[src/rtl/alu_pkg.sv]
// rtl/alu_pkg.sv - shared opcode indices, constant table, field positions and FSM states for the ALU issue controller
package alu_pkg;

    // ALU operation indices (alu_instr[4:1])
    localparam logic [3:0] K_ADD  = 4'd0;
    localparam logic [3:0] K_ADDC = 4'd1;
    localparam logic [3:0] K_SUB  = 4'd2;
    localparam logic [3:0] K_SUBC = 4'd3;
    localparam logic [3:0] K_DADD = 4'd4;
    localparam logic [3:0] K_CMP  = 4'd5;
    localparam logic [3:0] K_XOR  = 4'd6;
    localparam logic [3:0] K_AND  = 4'd7;
    localparam logic [3:0] K_OR   = 4'd8;
    localparam logic [3:0] K_BIT  = 4'd9;
    localparam logic [3:0] K_BIC  = 4'd10;
    localparam logic [3:0] K_BIS  = 4'd11;
    localparam logic [3:0] K_SRA  = 4'd12;
    localparam logic [3:0] K_RRC  = 4'd13;

    // Opcode byte ranges
    localparam logic [7:0] OPC_2OP_LO = 8'h40;
    localparam logic [7:0] OPC_2OP_HI = 8'h4B;
    localparam logic [7:0] OPC_UNARY  = 8'h4D;

    // Instruction field positions
    localparam int RC_BIT  = 7;
    localparam int B_BIT   = 6;
    localparam int SRC_LSB = 3;
    localparam int DST_LSB = 0;

    typedef enum logic [2:0] {
        S_IDLE,
        S_DECODE,
        S_OPER,
        S_EXEC,
        S_CAPT,
        S_WB,
        S_ERR
    } state_t;

    typedef struct packed {
        logic       legal;
        logic [3:0] k;
        logic       b;
        logic       rc;
        logic       unary;
        logic [2:0] src;
        logic [2:0] dst;
        logic       wb_en;
    } dec_t;

    // CON0..CON7 constant table selected by the SRC/CON field when R/C=1
    function automatic logic [15:0] con_value(input logic [2:0] idx);
        logic [15:0] v;
        case (idx)
            3'd0:    v = 16'h0000;
            3'd1:    v = 16'h0001;
            3'd2:    v = 16'h0002;
            3'd3:    v = 16'h0004;
            3'd4:    v = 16'h0008;
            3'd5:    v = 16'h0010;
            3'd6:    v = 16'h0020;
            default: v = 16'hFFFF;
        endcase
        return v;
    endfunction

endpackage

[src/rtl/alu_issue_ctrl_if.sv]
// rtl/alu_issue_ctrl_if.sv - ALU issue bus: operands/opcode/PSW/strobe out, result/PSW back
// master: issue controller (drives operands, opcode, strobe); slave: the ALU.
interface alu_issue_ctrl_if #(
    parameter int DATA_W = 16
);
    logic [DATA_W-1:0] alu_op1;
    logic [DATA_W-1:0] alu_op2;
    logic [5:0]        alu_instr;
    logic [DATA_W-1:0] alu_psw_i;
    logic              alu_e;
    logic              alu_instr_opt;
    logic [DATA_W-1:0] alu_result;
    logic [DATA_W-1:0] alu_psw_o;

    modport master (
        output alu_op1, alu_op2, alu_instr, alu_psw_i, alu_e, alu_instr_opt,
        input  alu_result, alu_psw_o
    );

    modport slave (
        input  alu_op1, alu_op2, alu_instr, alu_psw_i, alu_e, alu_instr_opt,
        output alu_result, alu_psw_o
    );
endinterface

[src/rtl/alu_issue_decode.sv]
// rtl/alu_issue_decode.sv - combinational decode of an XM-23 arithmetic/logic word
// Ports: instr_word in (16), dec out (legal, k, B, R/C, unary, src, dst, wb_en).
module alu_issue_decode
    import alu_pkg::*;
(
    input  logic [15:0] instr_word,
    output dec_t        dec
);

    logic [7:0] opc;

    always_comb begin
        opc       = instr_word[15:8];
        dec       = '0;
        dec.b     = instr_word[B_BIT];
        dec.rc    = instr_word[RC_BIT];
        dec.src   = instr_word[SRC_LSB +: 3];
        dec.dst   = instr_word[DST_LSB +: 3];
        if (opc >= OPC_2OP_LO && opc <= OPC_2OP_HI) begin
            dec.legal = 1'b1;
            dec.k     = opc[3:0];
        end else if (opc == OPC_UNARY && !instr_word[RC_BIT]
                     && instr_word[SRC_LSB+1 +: 2] == 2'b00) begin
            // SRC field bit 3 selects SRA (0) or RRC (1)
            dec.legal = 1'b1;
            dec.unary = 1'b1;
            dec.k     = instr_word[SRC_LSB] ? K_RRC : K_SRA;
        end
        // CMP and BIT only update the PSW
        dec.wb_en = dec.legal && (dec.k != K_CMP) && (dec.k != K_BIT);
    end

endmodule

[src/rtl/alu_issue_ctrl.sv]
// rtl/alu_issue_ctrl.sv - issues one arithmetic/logic instruction to the ALU and writes back result and PSW
// Ports: clk/rst; start_valid/start_ready/instr_word accept handshake; psw_in current PSW;
// rf_raddr_*/rf_rdata_* register reads; alu_bus ALU issue bus (master);
// rf_we/rf_waddr/rf_wdata and psw_we/psw_wdata write-back; done/illegal completion.
module alu_issue_ctrl
    import alu_pkg::*;
#(
    parameter int DATA_W = 16,
    parameter int REG_AW = 3
)(
    input  logic              clk,
    input  logic              rst,
    input  logic              start_valid,
    output logic              start_ready,
    input  logic [15:0]       instr_word,
    input  logic [DATA_W-1:0] psw_in,
    output logic [REG_AW-1:0] rf_raddr_src,
    output logic [REG_AW-1:0] rf_raddr_dst,
    input  logic [DATA_W-1:0] rf_rdata_src,
    input  logic [DATA_W-1:0] rf_rdata_dst,
    alu_issue_ctrl_if.master  alu_bus,
    output logic              rf_we,
    output logic [REG_AW-1:0] rf_waddr,
    output logic [DATA_W-1:0] rf_wdata,
    output logic              psw_we,
    output logic [DATA_W-1:0] psw_wdata,
    output logic              done,
    output logic              illegal
);

    state_t            state_q, state_d;
    logic [15:0]       instr_q, instr_d;
    logic [DATA_W-1:0] op1_q, op1_d;
    logic [DATA_W-1:0] op2_q, op2_d;
    logic [5:0]        opc_q, opc_d;
    logic [DATA_W-1:0] pswi_q, pswi_d;
    logic              opt_q, opt_d;
    logic              e_q, e_d;
    logic [DATA_W-1:0] res_q, res_d;
    logic [DATA_W-1:0] pswr_q, pswr_d;
    dec_t              dec;

    // Decode always works on the held word, so fields stay stable for the whole operation
    alu_issue_decode u_decode (
        .instr_word (instr_q),
        .dec        (dec)
    );

    always_ff @(posedge clk or posedge rst) begin
        if (rst) begin
            state_q <= S_IDLE;
            instr_q <= '0;
            op1_q   <= '0;
            op2_q   <= '0;
            opc_q   <= '0;
            pswi_q  <= '0;
            opt_q   <= 1'b0;
            e_q     <= 1'b0;
            res_q   <= '0;
            pswr_q  <= '0;
        end else begin
            state_q <= state_d;
            instr_q <= instr_d;
            op1_q   <= op1_d;
            op2_q   <= op2_d;
            opc_q   <= opc_d;
            pswi_q  <= pswi_d;
            opt_q   <= opt_d;
            e_q     <= e_d;
            res_q   <= res_d;
            pswr_q  <= pswr_d;
        end
    end

    always_comb begin
        state_d = state_q;
        instr_d = instr_q;
        op1_d   = op1_q;
        op2_d   = op2_q;
        opc_d   = opc_q;
        pswi_d  = pswi_q;
        opt_d   = opt_q;
        e_d     = 1'b0;
        res_d   = res_q;
        pswr_d  = pswr_q;
        case (state_q)
            S_IDLE: begin
                if (start_valid) begin
                    instr_d = instr_word;
                    state_d = S_DECODE;
                end
            end
            S_DECODE: state_d = dec.legal ? S_OPER : S_ERR;
            S_OPER: begin
                op1_d = rf_rdata_dst;
                if (dec.unary)
                    op2_d = '0;
                else if (dec.rc)
                    op2_d = con_value(dec.src);
                else
                    op2_d = rf_rdata_src;
                opc_d   = {1'b0, dec.k, dec.b};
                pswi_d  = psw_in;
                opt_d   = 1'b1;
                // Strobe flop is set here so alu_e is high for exactly the EXEC cycle
                e_d     = 1'b1;
                state_d = S_EXEC;
            end
            S_EXEC: state_d = S_CAPT;
            S_CAPT: begin
                res_d   = alu_bus.alu_result;
                pswr_d  = alu_bus.alu_psw_o;
                state_d = S_WB;
            end
            S_WB:    state_d = S_IDLE;
            S_ERR:   state_d = S_IDLE;
            default: state_d = S_IDLE;
        endcase
    end

    assign start_ready   = (state_q == S_IDLE);
    assign rf_raddr_src  = dec.src;
    assign rf_raddr_dst  = dec.dst;

    assign alu_bus.alu_op1       = op1_q;
    assign alu_bus.alu_op2       = op2_q;
    assign alu_bus.alu_instr     = opc_q;
    assign alu_bus.alu_psw_i     = pswi_q;
    assign alu_bus.alu_e         = e_q;
    assign alu_bus.alu_instr_opt = opt_q;

    assign rf_we     = (state_q == S_WB) && dec.wb_en;
    assign rf_waddr  = dec.dst;
    assign rf_wdata  = res_q;
    assign psw_we    = (state_q == S_WB);
    assign psw_wdata = pswr_q;
    assign done      = (state_q == S_WB) || (state_q == S_ERR);
    assign illegal   = (state_q == S_ERR);

endmodule

[src/flat_wrapper.sv]
// flat-port wrapper written by rule: the top's interface ports become plain ports
module alu_issue_ctrl_flat import alu_pkg::*;
#(
    parameter int DATA_W = 16,
    parameter int REG_AW = 3
)
  (clk, rst, start_valid, start_ready, instr_word, psw_in, rf_raddr_src, rf_raddr_dst, rf_rdata_src, rf_rdata_dst, rf_we, rf_waddr, rf_wdata, psw_we, psw_wdata, done, illegal, alu_bus_alu_op1, alu_bus_alu_op2, alu_bus_alu_instr, alu_bus_alu_psw_i, alu_bus_alu_e, alu_bus_alu_instr_opt, alu_bus_alu_result, alu_bus_alu_psw_o);
  alu_issue_ctrl_if #(.DATA_W(DATA_W)) alu_bus_i ();
  input  logic clk;
  input  logic rst;
  input  logic start_valid;
  output logic start_ready;
  input  logic [15:0] instr_word;
  input  logic [DATA_W-1:0] psw_in;
  output logic [REG_AW-1:0] rf_raddr_src;
  output logic [REG_AW-1:0] rf_raddr_dst;
  input  logic [DATA_W-1:0] rf_rdata_src;
  input  logic [DATA_W-1:0] rf_rdata_dst;
  output logic rf_we;
  output logic [REG_AW-1:0] rf_waddr;
  output logic [DATA_W-1:0] rf_wdata;
  output logic psw_we;
  output logic [DATA_W-1:0] psw_wdata;
  output logic done;
  output logic illegal;
  output wire logic [$bits(alu_bus_i.alu_op1)-1:0] alu_bus_alu_op1;
  output wire logic [$bits(alu_bus_i.alu_op2)-1:0] alu_bus_alu_op2;
  output wire logic [$bits(alu_bus_i.alu_instr)-1:0] alu_bus_alu_instr;
  output wire logic [$bits(alu_bus_i.alu_psw_i)-1:0] alu_bus_alu_psw_i;
  output wire logic [$bits(alu_bus_i.alu_e)-1:0] alu_bus_alu_e;
  output wire logic [$bits(alu_bus_i.alu_instr_opt)-1:0] alu_bus_alu_instr_opt;
  input wire logic [$bits(alu_bus_i.alu_result)-1:0] alu_bus_alu_result;
  input wire logic [$bits(alu_bus_i.alu_psw_o)-1:0] alu_bus_alu_psw_o;
  assign alu_bus_alu_op1 = alu_bus_i.alu_op1;
  assign alu_bus_alu_op2 = alu_bus_i.alu_op2;
  assign alu_bus_alu_instr = alu_bus_i.alu_instr;
  assign alu_bus_alu_psw_i = alu_bus_i.alu_psw_i;
  assign alu_bus_alu_e = alu_bus_i.alu_e;
  assign alu_bus_alu_instr_opt = alu_bus_i.alu_instr_opt;
  assign alu_bus_i.alu_result = alu_bus_alu_result;
  assign alu_bus_i.alu_psw_o = alu_bus_alu_psw_o;
  alu_issue_ctrl #(.DATA_W(DATA_W), .REG_AW(REG_AW)) u_core (.clk(clk), .rst(rst), .start_valid(start_valid), .start_ready(start_ready), .instr_word(instr_word), .psw_in(psw_in), .rf_raddr_src(rf_raddr_src), .rf_raddr_dst(rf_raddr_dst), .rf_rdata_src(rf_rdata_src), .rf_rdata_dst(rf_rdata_dst), .alu_bus(alu_bus_i), .rf_we(rf_we), .rf_waddr(rf_waddr), .rf_wdata(rf_wdata), .psw_we(psw_we), .psw_wdata(psw_wdata), .done(done), .illegal(illegal));
endmodule
[config.mk]
export PLATFORM = ihp-sg13g2
export DESIGN_NAME = alu_issue_ctrl_flat
export DESIGN_NICKNAME = d
export VERILOG_FILES = /design/src/rtl/alu_pkg.sv /design/src/rtl/alu_issue_ctrl_if.sv /design/src/rtl/alu_issue_decode.sv /design/src/rtl/alu_issue_ctrl.sv /design/src/flat_wrapper.sv
export SDC_FILE = /design/constraint.sdc
export NUM_CORES = 1
export LEC_CHECK = 0
export BUFFER_PORTS_ARGS = -buffer_cell sg13g2_buf_4
export CORE_MARGIN = 22
export CORE_UTILIZATION = 49
export DETAILED_ROUTE_END_ITERATION = 12
export PLACE_DENSITY = 0.82
export SETUP_SLACK_MARGIN = 0.05
export SKIP_CTS_REPAIR_TIMING = 1
export SYNTH_ARGS = -nofsm -noshare
export SYNTH_HDL_FRONTEND = slang
export SYNTH_SLANG_ARGS = --single-unit
[constraint.sdc]
create_clock -name clk -period 3.2 [get_ports clk]
set_clock_uncertainty 0.05 [all_clocks]
set_input_delay 0.64 -clock clk [delete_from_list [all_inputs] [get_ports clk]]
set_output_delay 0.64 -clock clk [all_outputs]
set_load 0.005 [all_outputs]
## Yosys cells after proc, flatten, opt, wreduce, memory -nomap -nowiden

Index checks and enable logic that the tools add are counted.

| word-level totals | value |
|---|---|
| register bits | 106 |
| bits in latches | 0 |
| RAM bits | 0 |
| memory bits (read-only) | 0 |
| memories | 0 |

| cells by class | value |
|---|---|
| $add $sub $neg | 0 |
| multipliers | 0 |
| div/mod/pow operators | 0 |
| order comparisons | 2 |
| equal/unequal tests | 16 |
| shift operators | 0 |
| multiplexer cells | 12 |
| bitwise operators | 0 |
| reductions and logical operators | 12 |

Operators with widths:

| operator | count |
|---|---|
| 16-bit case mux with 7 select lines | 1 |
| 16-bit two-way mux | 2 |
| 3-bit == test, second input constant | 6 |
| 3-bit case mux with 5 select lines | 1 |
| 3-bit by 2-bit == test with 1-bit output, second input constant | 4 |
| 5-bit two-way mux | 2 |
| 8-bit by 7-bit == test with 1-bit output, second input constant | 1 |
| 8-bit by 7-bit >= comparator with 1-bit output, second input constant | 1 |
| 8-bit by 7-bit less-or-equal comparator with 1-bit output, second input constant | 1 |
| 3-bit by 1-bit == test with 1-bit output, second input constant | 2 |
| 1-bit logical AND | 6 |
| 3-bit logical NOT | 2 |
| 3-bit two-way mux | 2 |
| 1-bit two-way mux | 4 |
| 4-bit by 3-bit inequality test with 1-bit output, second input constant | 1 |
| 4-bit inequality test, second input constant | 1 |
| 2-bit logical NOT | 1 |
| 2-bit inequality test, second input constant | 1 |
| 2-bit AND reduction | 1 |
| 1-bit logical NOT | 1 |
| 1-bit logical OR | 1 |

## Longest topological paths before layout

Gate-level depths: netlist of run 1.

| logic depth | value |
|---|---|
| depth after elaboration | 9 |
| mapped depth | 7 |
| mapped depth without buffers | 5 |

## By module

Synthesis of run 1 repeated with hierarchy kept, for this count alone.

| unflattened totals | value |
|---|---|
| cells, all modules | 330 |
| area, all modules | 8213.7 sq um |

By module, submodules not included:

| module | times used | cells an instance | area an instance (sq um) |
|---|---|---|---|
| alu_issue_ctrl | 1 | 295 | 7908.9 |
| alu_issue_decode | 1 | 35 | 304.8 |

## Least setup slack after synthesis of run 1

Ideal clock, no wire load.

| timing path | value |
|---|---|
| path kind | flip-flop to output port |
| start point | reg u_core.instr_q[9] |
| end point | out rf_we |
| arrival time | 692 ps |
| setup slack | 1818 ps |
| cell stages (with the launch flop) | 5 |
| path buffers | 0 |
| cell sequence | dfrbpq_1 > nand2b_2 > nor4_1 > a21oi_1 > a21oi_1 |

| on the way | value |
|---|---|
| longest elaborated chain between the ends | 9 |
| elaborated cells between the ends (all ways) | 13 |
| classes of those cells | order compare (2); eq/ne (3); mux (2); reduce/logical (6) |

Ends and longest elaborated chain:

| item | RTL line | source |
|---|---|---|
| start: declaration | alu_issue_ctrl.sv:32 | `logic [15:0] instr_q, instr_d;` |
| start signal: assignment | alu_issue_ctrl.sv:63 | `instr_q <= instr_d;` |
| parallel branches: the longest is 4 deep, another holds 8-bit by 7-bit >= comparator with 1-bit output | -- |  |
| 5-bit two-way mux * | alu_issue_decode.sv:19 | `if (opc >= OPC_2OP_LO && opc <= OPC_2OP_HI) begin` |
| 4-bit by 3-bit inequality test with 1-bit output | alu_issue_decode.sv:30 | `dec.wb_en = dec.legal && (dec.k != K_CMP) && (dec.k != K_BIT);` |
| 1-bit logical AND | alu_issue_decode.sv:30 |  |
| 1-bit logical AND * | alu_issue_decode.sv:30 |  |
| 1-bit logical AND * | alu_issue_ctrl.sv:132 | `assign rf_we = (state_q == S_WB) && dec.wb_en;` |
| end: declaration | flat_wrapper.sv:19 | `output logic rf_we;` |

Every way passes the cells marked *.

## Worst setup path in the final report of run 1

| timing path | value |
|---|---|
| start point | reg u_core.instr_q[10] |
| end point | out rf_we |

Same word-level chain as after synthesis.

==> flow_summary.json, run 1 <==
{
  "status": "finished with violations",
  "ys_ff_latch": 106,
  "crit_path_cell_trace": "nand2b_1 > nor4_1 > a21oi_1 > a21oi_1 > buf_4",
  "well_tap_count": 0,
  "cp_max_fo": 7,
  "endpoint_kind": "output pin",
  "ant_nets": 0,
  "hold_viol_final": 0,
  "htree_levels": 4,
  "drive_gt1_share_pct": 39.32,
  "drv_fanout": 1,
  "area_growth_pct": 40.78,
  "clk_pin_slew_worst_paths_ns": 0.04,
  "numCtsBuffers": 17,
  "drt_drc_violations_left": 0,
  "netlist_area_sq_mm": 0.008049,
  "grt_pass1_wl_microns": 26820,
  "num_vias": 3169,
  "yosys.area.top_type": "dfrbpq_1",
  "holdWs_ns": 0.2379,
  "rsz0062_at_grt": "no",
  "power_density_mw_per_mm2": 470.0,
  "synthFlopType": "dfrbpq_1",
  "syn_nets": 429,
  "hpwl_microns": 15520,
  "clock_path_buffers": 2,
  "initial_core_util_pct": 50.54,
  "nNetsFinal": 657,
  "fin_area_sq_mm": 0.01133,
  "clkLatencyLatePin_ns": 0.33,
  "fp.dieW_microns": 172.2,
  "ir_drop_mv": 11.44,
  "grt_pass1_vias": 3522,
  "antenna_found_initial": 0,
  "timing.setup.tns_ns": 0,
  "routed_via_density": 5.639,
  "wl_per_cell_microns": 32.43,
  "crit_family": "simple AND/OR/NAND/NOR gates",
  "die_h_microns": 172.2,
  "cts.sinks": 106,
  "synth_top_area_share_pct": 64.52,
  "drtIter0Drc": 128,
  "start_kind": "flop",
  "n_antenna_cell": 0,
  "rows": 33,
  "io-pin-count": 201,
  "dpl_cell_area_sq_mm": 0.01091,
  "leakagePower_uw": 0.3925,
  "syn_area_per_cell_sq_um": 24.39,
  "finalCriticalPeriod_ns": 1.942,
  "clock-root-buffer": "buf_4",
  "synthTopCellsByArea": "dfrbpq_1, mux2_1, a21oi_1, o21ai_1, nand2_1",
  "crit_top_cell": "a21oi_1",
  "violations": "fanout limit",
  "maxCapViolCount": 0,
  "worstSetupPathType": "flop to output pin",
  "hp-class": "flop to flop",
  "cp.required_ns": 2.51,
  "tightest_slew_ns": 0.3574,
  "cts_tree": "built",
  "cp.arrival_ns": 1.25,
  "port_buffers": 199,
  "drtPass1Iterations": 4,
  "cp_slowest_stage_delay_ns": 0.25,
  "globalRoute.totalOverflow": 0,
  "routed_wl_microns": 18230,
  "period_share_pct": 60.68,
  "timing.final.max_slew_violations": 0,
  "ys_seq_area_share_pct": 64.52,
  "core_sq_mm": 0.01593,
  "yosysUniqueCellTypes": 29,
  "yosysWarnings": 1,
  "critPathBufInv": 1,
  "fmax_ghz": 0.5150,
  "slew_headroom_pct": 85.75,
  "fillers": 689,
  "grt_use_total_pct": 8.313,
  "die_area_sq_mm": 0.02964,
  "gp_congestion": 0.5628,
  "synth_cells": 330,
  "critical-path-slowest-cell": "dfrbpq_1",
  "final-setup-viol-count": 0,
  "grt_max_degree": 17
}
cells in the mapped netlist (all sizes together) (2+ instances only):
library cell / instances
a21o: 2
a21oi: 20
a221oi: 3
and2: 3
and3: 4
buf: 28
dfrbpq: 106
inv: 10
mux2: 83
nand2: 19
nand2b: 5
nand3: 4
nand4: 2
nor2: 4
nor2b: 7
nor3: 3
o21ai: 18
xnor2: 4
final cells by class:
cell class	count	area (sq um)	share of cell area (%)
Clock inverter	6	32.66	0.2882
Inverter	10	54.43	0.4804
Timing Repair Buffer	237	3164	27.93
Multi-Input combinational cell	185	2488	21.95
Clock buffer	17	391.9	3.459
Tie cell	1	7.258	0.06405
Sequential cell	106	5193	45.83
logic make-up (layout without fill, tap and decap cells):
family | count (synthesis) | after routing | synth area share [%]
other cells | 1 | 1 | 0.09017
xor+xnor | 4 | 4 | 0.7214
flops | 106 | 106 | 64.52
compound gates | 43 | 43 | 5.140
buf+inv | 38 | 270 | 4.486
simple gates | 55 | 55 | 6.312
mux | 83 | 83 | 18.73
worst reg2reg max path: cells and delay by family (launching register included):
family,cells,stage delay [ns]
buffers and inverters,2,0.53
AND/OR/NAND/NOR,2,0.48
flip-flops,1,0.25
multiplexers,1,0.22
where the power goes:
part | switching (uW) | total, uW | internal (uW)
clock | 307 | 690 | 383
combinational | 594 | 1710 | 1110
sequential | 262 | 2930 | 2670
worst paths after layout:
check                                                to  slack (ns)  depth (start not counted)                          from
max                                               rf_we        1.26                          5            u_core.instr_q[10]
min                        u_core.alu_bus.alu_instr_opt        0.24                          1  u_core.alu_bus.alu_instr_opt
max reg2reg                         u_core.psw_wdata[5]        1.56                          5             u_core.state_q[2]
min reg2reg                u_core.alu_bus.alu_instr_opt        0.24                          1  u_core.alu_bus.alu_instr_opt
max in group asynchronous             u_core.instr_q[0]        1.81                          5                           rst
min in group asynchronous           u_core.psw_wdata[9]        0.54                          2                           rst
layer usage:
layer | routed length, microns | track usage (%) | vias to the layer above
Metal2 | 10110 | 21.28 | 1457
Metal5 | 0 | 0 | -
Metal3 | 7964 | 12.88 | 25
Metal1 | - | - | 1687
Metal4 | 152 | 0.09431 | 0
placed cells by master, fill, tap and decap left out, drive strengths merged, types with 2 or more instances in the layout:
cell type	n
nand2b	5
nand4	2
nor2	4
buf	254
and2	3
xnor2	4
nand3	4
nor3	3
nand2	19
mux2	83
a21oi	20
and3	4
inv	16
dfrbpq	106
o21ai	18
nor2b	7
a21o	2
a221oi	3
flip-flops by register name, summed over array words and instances (netlist names):
| register | cells |
|---|---|
| u_core.alu_bus.alu_op1 | 16 |
| u_core.alu_bus.alu_op2 | 16 |
| u_core.alu_bus.alu_psw_i | 16 |
| u_core.instr_q | 16 |
| u_core.psw_wdata | 16 |
| u_core.rf_wdata | 16 |
| u_core.alu_bus.alu_instr | 5 |
| u_core.state_q | 3 |
| u_core.alu_bus.alu_e | 1 |
| u_core.alu_bus.alu_instr_opt | 1 |
stage by stage:
stage	cells	utilization (%)	power, uW	setup slack (ns)
floorplan	330	-	3738	0.4803
global placement	539	68.48	4640	1.506
detailed placement	539	68.48	4686	1.463
CTS	562	71.14	5383	1.251
global route	562	71.14	5591	1.123
finish	562	71.14	5326	1.258
Power figures use the tool's default switching activity.
==> inputs of run 2 (changes only) <==
Settings changed: ABC_AREA set to 1.
Clock period 3.2 ns to 1.8 ns, I/O delays scaled along.
==> flow_summary.json, run 2 <==
{
  "fillers": 675,
  "final_common_cell": "buf_4",
  "power_density_mw_per_mm2": 829.5,
  "leakagePower_uw": 0.3947,
  "violations": "fanout limit",
  "synthFlopType": "dfrbpq_1",
  "initial_core_util_pct": 50.64,
  "die_h_microns": 172.8,
  "clkLatencyLatePin_ns": 0.33,
  "gp_congestion": 0.5703,
  "maxCapViolCount": 0,
  "core_sq_mm": 0.01605,
  "rsz0062_at_grt": "no",
  "drtIter0Drc": 157,
  "reg2regPathDepth": 6,
  "grt_max_degree": 17,
  "period_share_pct": 91.66,
  "drive_gt1_share_pct": 38.75,
  "num_vias": 3398,
  "n_antenna_cell": 0,
  "numCtsBuffers": 17,
  "synth_most_common_cell": "dfrbpq_1",
  "wl_per_cell_microns": 30.16,
  "yosysWarnings": 1,
  "ant_nets": 0,
  "fin_area_sq_mm": 0.01149,
  "drv_fanout": 1,
  "drtPass1Iterations": 4,
  "grt_pass1_vias": 3594,
  "clock_path_buffers": 2,
  "hp-class": "primary input to flop",
  "final-setup-viol-count": 0,
  "well_tap_count": 0,
  "final_util_pct": 71.61,
  "finalCriticalPeriod_ns": 1.650,
  "synthTopCellsByArea": "dfrbpq_1, mux2_1, nand2_1, o21ai_1, a21oi_1",
  "ir_drop_mv": 5.556,
  "hold_viol_final": 0,
  "cp_max_fo": 4,
  "drt_drc_violations_left": 0,
  "ys_ff_latch": 106,
  "grt_use_total_pct": 8.284,
  "port_buffers": 199,
  "die_area_sq_mm": 0.02985,
  "r2r-end": "u_core.alu_bus.alu_op1[12]",
  "rows": 33,
  "routed-wl-metal3_microns": 8224,
  "area_growth_pct": 41.39,
  "htree_levels": 4,
  "globalRoute.totalOverflow": 0,
  "netlist_area_sq_mm": 0.008127,
  "cp.required_ns": 1.39,
  "syn_area_per_cell_sq_um": 22.08,
  "synthTopCellsByCount": "dfrbpq_1, mux2_1, nand2_1",
  "holdWs_ns": 0.1525,
  "reg2reg_from": "u_core.state_q[0]",
  "r2r_setup_slack_ns": 0.47,
  "crit_start": "u_core.instr_q[10]",
  "cts_tree": "built",
  "timing.final.max_slew_violations": 0,
  "yosysUniqueCellTypes": 26,
  "clk_pin_slew_worst_paths_ns": 0.04,
  "synth_top_area_share_pct": 63.90,
  "start_kind": "flop",
  "layout_common_cells": "buf_4, dfrbpq_1, mux2_1",
  "fp.dieW_microns": 172.8,
  "status": "finished with violations",
  "slew_headroom_pct": 90.24,
  "endpoint_kind": "output pin",
  "synth_cells": 368,
  "fmax_ghz": 0.6061,
  "cp.arrival_ns": 1.24,
  "yosys.area.top_type": "dfrbpq_1",
  "nNetsFinal": 704,
  "min_path_cells": 3,
  "tightest_slew_ns": 0.2448,
  "crit_end": "rf_we",
  "routed_wl_microns": 18370,
  "grt_pass1_wl_microns": 26910,
  "antenna_found_initial": 0,
  "timing.setup.tns_ns": 0,
  "io-pin-count": 201,
  "cts.sinks": 106,
  "hpwl_microns": 15740,
  "ys_seq_area_share_pct": 63.90,
  "wl_metal4_microns": 201,
  "syn_nets": 467,
  "dpl_cell_area_sq_mm": 0.01103,
  "power_uw": 9532,
  "routed_via_density": 5.580,
  "worstSetupPathType": "flop to output pin",
  "clock-root-buffer": "buf_4",
  "route.layer.metal2.wl_microns": 9942
}
==> run 2: critical path: stages, from the launching register on <==
cell,delay (ns)
dfrbpq_2,0.20
inv_1,0.05
nand2_1,0.06
nor2_2,0.10
nand2b_1,0.11
nand3_1,0.11
nor2b_1,0.10
a21oi_1,0.08
buf_4,0.10
==> run 2: layout make-up <==
class / instances / area, sq um / share of cell area (%)
Clock buffer: 17 / 391.9 / 3.411
Clock inverter: 6 / 32.66 / 0.2842
Inverter: 22 / 132.5 / 1.153
Multi-Input combinational cell: 214 / 2520 / 21.93
Sequential cell: 106 / 5196 / 45.22
Tie cell: 1 / 7.258 / 0.06316
Timing Repair Buffer: 243 / 3210 / 27.93
==> run 2: worst min path at each step <==
| stage | from | endpoint |
|---|---|---|
| after floorplan | u_core.instr_q[6] | u_core.instr_q[6] |
| after global placement | u_core.alu_bus.alu_instr_opt | u_core.alu_bus.alu_instr_opt |
| after detailed placement | u_core.alu_bus.alu_instr_opt | u_core.alu_bus.alu_instr_opt |
| after CTS | instr_word[7] | u_core.instr_q[7] |
| after global routing | rf_rdata_dst[5] | u_core.alu_bus.alu_op1[5] |
| final | instr_word[7] | u_core.instr_q[7] |
==> run 2: layer usage <==
metal / track usage [%] / up-vias / share of wire [%]
Metal2: 21.13 / 1555 / 54
Metal4: 0 / 0 / 1.1
Metal1: - / 1788 / -
Metal3: 12.96 / 55 / 45
Metal5: 0 / - / 0
==> run 2: kinds of logic (layout without fill, tap and decap cells) <==
group	after synthesis	after routing	synth area share, %
simple gates	103	103	10.45
compound gates	40	40	4.597
xor+xnor	1	1	0.1786
mux	70	70	15.63
flops	106	106	63.90
buf+inv	47	288	5.158
other cells	1	1	0.08931
==> run 2: stage by stage <==
stage	setup WS, ns	std cells
2_1_floorplan	0.2544	368
3_3_place_gp	0.5103	583
3_5_place_dp	0.4621	583
4_1_cts	0.1319	606
5_1_grt	0.05754	609
6_report	0.1501	609
==> run 2: power breakdown <==
| part | internal, uW | switching, uW |
|---|---|---|
| logic | 1950 | 1150 |
| registers | 4750 | 454 |
| clock network | 681 | 544 |
| total | 7380 | 2150 |
